File: config.mk
export PLATFORM = asap7
export DESIGN_NAME = adsr_envelope
export DESIGN_NICKNAME = d
export VERILOG_FILES = /design/src/rtl/synth_pkg.sv /design/src/rtl/sample_tick_gen.sv /design/src/rtl/adsr_envelope.sv
export SDC_FILE = /design/constraint.sdc
export NUM_CORES = 1
export LEC_CHECK = 0
export BUFFER_PORTS_ARGS = -buffer_cell BUFx2_ASAP7_75t_R
export CELL_PAD_IN_SITES_DETAIL_PLACEMENT = 1
export CELL_PAD_IN_SITES_GLOBAL_PLACEMENT = 1
export CORE_MARGIN = 1
export CORE_UTILIZATION = 43
export CORNER = TC
export DETAILED_ROUTE_END_ITERATION = 12
export HOLD_SLACK_MARGIN = 5.0
export PLACE_DENSITY_LB_ADDON = 0.1
export SYNTH_ARGS = -nofsm -noshare
export SYNTH_HDL_FRONTEND = slang
export SYNTH_HIERARCHICAL = 1
export SYNTH_MINIMUM_KEEP_SIZE = 0
export SYNTH_SLANG_ARGS = --single-unit
File: constraint.sdc
# times in ps, capacitances in fF
create_clock -name clk -period 480 [get_ports clk]
set_input_delay 96 -clock clk [delete_from_list [all_inputs] [get_ports clk]]
set_output_delay 96 -clock clk [all_outputs]
set_load 1 [all_outputs]
File: src/rtl/synth_pkg.sv
// Shared synth types and constants.
// Used by the voice envelope, the synth core and the I2S transmitter.
package synth_pkg;

  typedef enum logic [2:0] {
    IDLE,
    ATTACK,
    DECAY,
    SUSTAIN,
    RELEASE
  } env_state_t;

  localparam int SAMPLE_DIV = 1247;
  localparam int ENV_LVL_W  = 16;
  localparam int ENV_VOL_W  = 5;

endpackage

File: src/rtl/sample_tick_gen.sv
// Sample-rate tick: one pulse every DIV+1 clocks.
// Voices share a reset, so their ticks stay phase-aligned.
module sample_tick_gen
  import synth_pkg::*;
#(
  parameter int DIV = SAMPLE_DIV
) (
  input  logic clk,
  input  logic rst,
  output logic tick
);

  localparam int CW = (DIV < 1) ? 1 : $clog2(DIV + 1);

  logic [CW-1:0] cnt_q;

  assign tick = (cnt_q == CW'(DIV));

  always_ff @(posedge clk) begin
    if (rst) begin
      cnt_q <= '0;
    end else if (tick) begin
      cnt_q <= '0;
    end else begin
      cnt_q <= cnt_q + CW'(1);
    end
  end

endmodule

File: src/rtl/adsr_envelope.sv
// Per-voice ADSR envelope: gate edges, state FSM, 16-bit level ramp.
// Define ENV_EXP_RELEASE_EN for an exponential release tail.
module adsr_envelope
  import synth_pkg::*;
#(
  parameter int DIV        = SAMPLE_DIV,
  parameter int STEP_SHIFT = 4
) (
  input  logic                 clk,
  input  logic                 rst,
  input  logic                 gate,
  input  logic [7:0]           atk_rate,
  input  logic [7:0]           dec_rate,
  input  logic [ENV_VOL_W-1:0] sus_lvl,
  input  logic [7:0]           rel_rate,
  output logic [ENV_VOL_W-1:0] vol,
  output logic                 active
);

  logic tick;

  sample_tick_gen #(
    .DIV(DIV)
  ) u_tick (
    .clk (clk),
    .rst (rst),
    .tick(tick)
  );

  env_state_t           state_q, state_d;
  logic [ENV_LVL_W-1:0] level_q, level_d;
  logic                 gate_q;
  logic                 rise, fall;

  logic [ENV_LVL_W:0] lvl;
  logic [ENV_LVL_W:0] atk_step, dec_step, rel_step;
  logic [ENV_LVL_W:0] tgt, sum;

  assign rise = gate & ~gate_q;
  assign fall = ~gate & gate_q;

  assign lvl      = {1'b0, level_q};
  assign tgt      = {1'b0, sus_lvl, 11'b0};
  assign atk_step = 17'(atk_rate) << STEP_SHIFT;
  assign dec_step = 17'(dec_rate) << STEP_SHIFT;
  assign sum      = lvl + atk_step;

`ifdef ENV_EXP_RELEASE_EN
  // Step shrinks with level; the forced LSB keeps the tail moving to 0.
  assign rel_step = {1'b0,
    (level_q >> ({1'b0, rel_rate[3:0]} + 5'd1)) | 16'd1};
`else
  assign rel_step = 17'(rel_rate) << STEP_SHIFT;
`endif

  always_comb begin
    state_d = state_q;
    level_d = level_q;
    if (rise) begin
      state_d = ATTACK;
    end else if (fall && state_q != IDLE) begin
      state_d = RELEASE;
    end else if (tick) begin
      unique case (state_q)
        IDLE: level_d = '0;
        ATTACK: begin
          if (atk_rate == '0 || sum >= 17'h0FFFF) begin
            level_d = '1;
            state_d = DECAY;
          end else begin
            level_d = sum[ENV_LVL_W-1:0];
          end
        end
        DECAY: begin
          if (dec_rate == '0 || lvl <= tgt + dec_step) begin
            level_d = tgt[ENV_LVL_W-1:0];
            state_d = SUSTAIN;
          end else begin
            level_d = 16'(lvl - dec_step);
          end
        end
        SUSTAIN: level_d = tgt[ENV_LVL_W-1:0];
        RELEASE: begin
          if (rel_rate == '0 || lvl <= rel_step) begin
            level_d = '0;
            state_d = IDLE;
          end else begin
            level_d = 16'(lvl - rel_step);
          end
        end
        default: state_d = IDLE;
      endcase
    end
  end

  always_ff @(posedge clk) begin
    if (rst) begin
      gate_q  <= 1'b0;
      state_q <= IDLE;
      level_q <= '0;
      vol     <= '0;
      active  <= 1'b0;
    end else begin
      gate_q  <= gate;
      state_q <= state_d;
      level_q <= level_d;
      vol     <= level_q[ENV_LVL_W-1 -: ENV_VOL_W];
      active  <= (state_d != IDLE);
    end
  end

endmodule

-- Word-level counts from Yosys, hierarchy flattened
Cells that the tools add are included.
- mux-type cells: 11
- $lt $le $gt $ge: 3
- reductions and logical operators: 14
- bitwise gates (word level): 6
- equal/unequal tests: 5
- add/subtract/negate cells: 5
- operators with widths (kind ; number):
    case mux 16 bit (5 select lines) ; 1
    two-way mux 16 bit ; 3
    adder 16 x 12 -> 17 bit ; 2
    subtractor 16 x 12 -> 16 bit ; 2
    logical NOT 8 bit ; 3
    two-way mux 3 bit ; 6
    greater-or-equal comparator 17 x 16 -> 1 bit, second input constant ; 1
    <= comparator 16 x 17 -> 1 bit ; 1
    <= comparator 16 x 12 -> 1 bit ; 1
    case mux 3 bit (4 select lines) ; 1
    adder 11 x 1 -> 11 bit, second input constant ; 1
    == test 11 bit, second input constant ; 1
    == test 3 x 2 -> 1 bit, second input constant ; 2
    nonzero test 3 bit ; 2
    nonzero test 5 bit ; 1
    inverter 1 bit ; 4
    AND reduction 4 bit ; 1
    OR reduction 2 bit ; 2
    == test 3 x 1 -> 1 bit, second input constant ; 1
    == test 3 bit, second input constant ; 1
    logical NOT 3 bit ; 1
    logical OR 1 bit ; 3
    AND 1 bit ; 2
    logical AND 1 bit ; 1
- register bits after elaboration: 37
- word-level logic and storage cells: 50
- input port bits: 32

-- Longest topological paths before layout
- depth in word-level cells: 9
- gate-level depth with buffers: 16

-- Modules after synthesis
Netlist, hierarchy kept.
- modules (own cells, without submodules) (module ; sequential area each (sq um) ; times used ; area each (sq um) ; cells each):
    adsr_envelope ; 6.707 ; 1 ; 46.233 ; 375
    sample_tick_gen ; 3.208 ; 1 ; 6.853 ; 48

-- Worst setup path after synthesis
OpenSTA, ideal clock, no wires.
- path type: input-to-reg
- start point: input rel_rate[1]
- end point: register level_q[4]
- arrival time: 478.0 ps
- library setup time: 20.8 ps
- slack: -18.9 ps
- buffers on the path: 0
- stages on the path: 14
- cell sequence: INVx1 > FAx1 > INVx1 > FAx1 > FAx1 > INVx1 > MAJx2 > AO221x1 > OA211x2 > OA21x2 > OA211x2 > OR3x1 > OA211x2 > AOI221x1
- longest elaborated chain between the ends: 4
- ends and longest elaborated chain (element ; RTL line ; RTL):
    start: declaration ; adsr_envelope.sv:15 ; input logic [7:0] rel_rate,
    <= comparator 16 x 12 -> 1 bit / logical NOT 8 bit (equally long branches) ; adsr_envelope.sv:84 ; if (rel_rate == '0 || lvl <= rel_step) begin
    logical OR 1 bit * ; adsr_envelope.sv:84 ;
    two-way mux 16 bit * ; adsr_envelope.sv:84 ;
    case mux 16 bit (5 select lines) * ; adsr_envelope.sv:64 ; unique case (state_q)
    end signal: assignment ; adsr_envelope.sv:106 ; level_q <= level_d;
    end: declaration ; adsr_envelope.sv:31 ; logic [ENV_LVL_W-1:0] level_q, level_d;
Every way passes the cells marked *; elsewhere a longest branch is shown, timed or not.
A chain may end at the register's enable or synchronous reset.

-- Worst setup path after layout
- start point: register level_q[4]
- end point: register level_q[15]
- longest elaborated chain between the ends: 5
- ends and longest elaborated chain (element ; RTL line ; RTL):
    adder 16 x 12 -> 17 bit ; adsr_envelope.sv:46 ; assign sum = lvl + atk_step;
    greater-or-equal comparator 17 x 16 -> 1 bit ; adsr_envelope.sv:67 ; if (atk_rate == '0 || sum >= 17'h0FFFF) begin
    logical OR 1 bit ; adsr_envelope.sv:67 ;
    two-way mux 16 bit ; adsr_envelope.sv:67 ;
    case mux 16 bit (5 select lines) * ; adsr_envelope.sv:64 ;
Marks and branches as above.

==> run metrics <==
Synth Flop Type=DFFHQNx1; Avg Cell Area, Syn=approximately 0.13 sq um; synthesized flop and latch total=34; R2R cell count=15; Post-DP HPWL=975 um; DIE HEIGHT=13.1 um; RR Endpoint=level_q[15]$_SDFFE_PP0P_; Post-synth top cells=INVx1 (38), DFFHQNx1 (34), XNOR2x2 (33), AND2x2 (26), AO21x1 (25); switching share of power=27.9%; diode count=0; register-to-register setup slack=13 ps; Crit Path Class=reg -> reg; cell count after synthesis=423; hold path start=gate; vias in the first global route=3901; DRC violations left=0; CTS Hold Bufs=0; Area after DPL=58.3 sq um; maximum VDD drop=~2.3 mV; Sw Pwr=approximately 55 uW; cell area after synthesis=~53 sq um; CTS tree=done; drt via density=just over 7; CTS Sinks=34; hold crit path type=in -> reg; area share of the largest cell type after synthesis=between 10% and 20%; Setup violations, final=0; Synth area leaders=DFFHQNx1 (19%), XNOR2x2 (10%), XOR2x2 (5.7%), MAJx2 (4.4%), AND2x2 (4.3%); Min-Delay Endpoint=gate_q$_SDFF_PP0_; Worst Path Arrival=between 500 and 600 ps; post-route cell area=59.4 sq um; root buffer cell=BUFx4; DR vias=3962; TritonCTS Buffers=5; gpl congestion=0.555; row count=40; clk buf depth=2; drt total wl=1.20 mm; H-Tree Depth=2; Required @ worst endpoint=521 ps; Multi-input gate area=39.1 sq um; MaxCap Viol Count=0; fill count=850; Port Buffer Count=37; drt first pass iters=3; CP startpoint kind=flop; Slew Limit Headroom=64.2%; most numerous cell in the Yosys netlist=INVx1; Crit Reg-Reg Startpoint=level_q[4]$_SDFFE_PP0P_; P per Cell Area=~3300 nW/um^2; Die ar.=172 sq um; share of cells above drive strength 1=between 50% and 60%; f_max=2.14 GHz; clock share of power=33.0%; syn_nets=460; combinational group share of total power=23.0%; final hold vios=0; register area share after synthesis=18.7%; hold path depth=2; post-synth cell types=47; gr ovfl total=0; total core area=120 sq um; max-slew violation count=0; Async SR Flop Fraction=0%; fin crit period=roughly 470 ps; LEAKAGE=57.1 nW; Clock transition at path regs=23 ps; crit share post-route=97.3%; Finished Layout Cells=~550; dpl cells=541; endpoint class of the critical path=flop; Slew @ Worst Pin=114 ps; antenna viol nets, final=0; status=completed; io pins=38; global-route wire length before repair=between 1.5 and 2 mm; largest net degree at the start of global routing=20; Die Wd=approximately 13 um; worst-path maximum fanout=5; Synth Warn #=33; largest area contributor in the netlist=DFFHQNx1; 1st-iter DRT viols=94; Worst-Skew Late Latency=57 ps; RSZ-0062 raised after global routing=no; sequential power share=44.0%; Pint=142 uW; All-Layer GR Usage=8.48%; Area Growth Syn to Fin=11.9%; fin nets=507; drt wl/cell=between 2 and 2.5 um; sequential cell area=9.91 sq um; clk_skew=4.27 ps; Initial Util=44.4%
-- placed cells by master, fill, tap and decap left out, types with 4 or more instances in the layout --
master / count
INVx1: 37
DFFHQNx1: 34
BUFx3: 30
AO22x1: 4
AOI21x1: 4
XNOR2x2: 33
BUFx2: 38
MAJx2: 18
AOI221x1: 9
AND3x1: 14
BUFx4: 5
OA21x2: 18
FAx1: 5
NAND2x1: 18
OA222x2: 5
OR3x1: 14
OR2x2: 17
OR4x1: 12
XOR2x2: 19
AND4x1: 6
AO21x1: 25
AND2x2: 26
NOR2x1: 9
OA211x2: 16
OAI21x1: 11
-- flip-flops by register name, summed over array words and instances, names as in the netlist --
register      flops
u_tick/cnt_q     11
gate_q            1
level_q          13
active            1
state_q           3
vol               5
-- stage by stage --
step / total power, mW / TNS (ps) / setup WS [ps] / hold WS (ps) / util (%)
detailed placement: 0.135 / -233 / -29.3 / 67.2 / 48.8
CTS: 0.197 / 0 / 9.92 / 61.6 / 49.5
global placement: 0.135 / -159 / -22.1 / 65.9 / 48.8
global route: 0.203 / 0 / 0.506 / 59.8 / 49.7
floorplan: 0.123 / -8.49 / -8.49 / 63.8 / -
finish: 0.196 / 0 / 13.0 / 63.3 / 49.7
-- worst max-delay path, stage by stage (launching register included) --
cell	delay (ps)
DFFHQNx1	72
NAND2x2	21
FAx1	19
INVx1	17
FAx1	30
FAx1	30
INVx1	21
MAJx2	35
AO221x1	28
OA211x2	34
OA21x2	31
BUFx3	26
BUFx3	25
OA21x2	25
AND3x1	18
AOI221x1	15
-- layout make-up --
cell class | count | share of cell area, %
Clock buffer | 8 | 1.52
Sequential cell | 34 | 16.7
Multi-Input combinational cell | 322 | 65.8
Timing Repair Buffer | 67 | 8.96
Tap cell | 80 | 3.93
Inverter | 40 | 3.12
-- routing by layer --
metal  vias up  wire length [um]  GRT usage (%)
M7           -                 0              0
M6           0                 0              0
M5           0                27           1.89
M4          25                54           2.17
M3         114               610           18.0
M2        2241               503           18.8
M1        1582                 -              -
-- power by group through the flow --
stage          clock (mW)  sequential [mW]  combinational [mW]
2_1_floorplan           0           0.0895              0.0338
5_1_grt            0.0688           0.0863              0.0474
4_1_cts            0.0657           0.0863              0.0451
3_3_place_gp            0           0.0898              0.0447
6_report           0.0648           0.0863              0.0452
3_5_place_dp            0           0.0899              0.0450
-- worst max path at each step --
stage | from | cells past startpoint | slack (ps) | to
CTS | level_q[4]$_SDFFE_PP0P_ | 15 | 10 | level_q[15]$_SDFFE_PP0P_
finish | level_q[4]$_SDFFE_PP0P_ | 15 | 13 | level_q[15]$_SDFFE_PP0P_
global route | level_q[4]$_SDFFE_PP0P_ | 15 | 0.5 | level_q[15]$_SDFFE_PP0P_
floorplan | rel_rate[0] | 14 | -8 | level_q[4]$_SDFFE_PP0P_
global placement | rel_rate[0] | 15 | -22 | level_q[4]$_SDFFE_PP0P_
detailed placement | rel_rate[0] | 16 | -29 | active$_SDFF_PP0_
-- logic make-up after synthesis --
kind of cell | count (synthesis) | share of synthesized area [%]
xor gates and xnor gates | 54 | 16.4
adders and majority gates | 23 | 6.37
DFF | 34 | 18.7
and+or+nand+nor | 133 | 23.6
AOI/OAI and AO/OA | 112 | 27.1
buffers and inverters | 67 | 7.85
-- timing repair --
item | 4_1_cts | 5_1_grt
hold endpoints to repair | 0 | 0
gates resized for setup | 0 | 0
setup buffers | 0 | 2
setup endpoints to repair | 0 | 6
(Power assumes the default switching activity.)
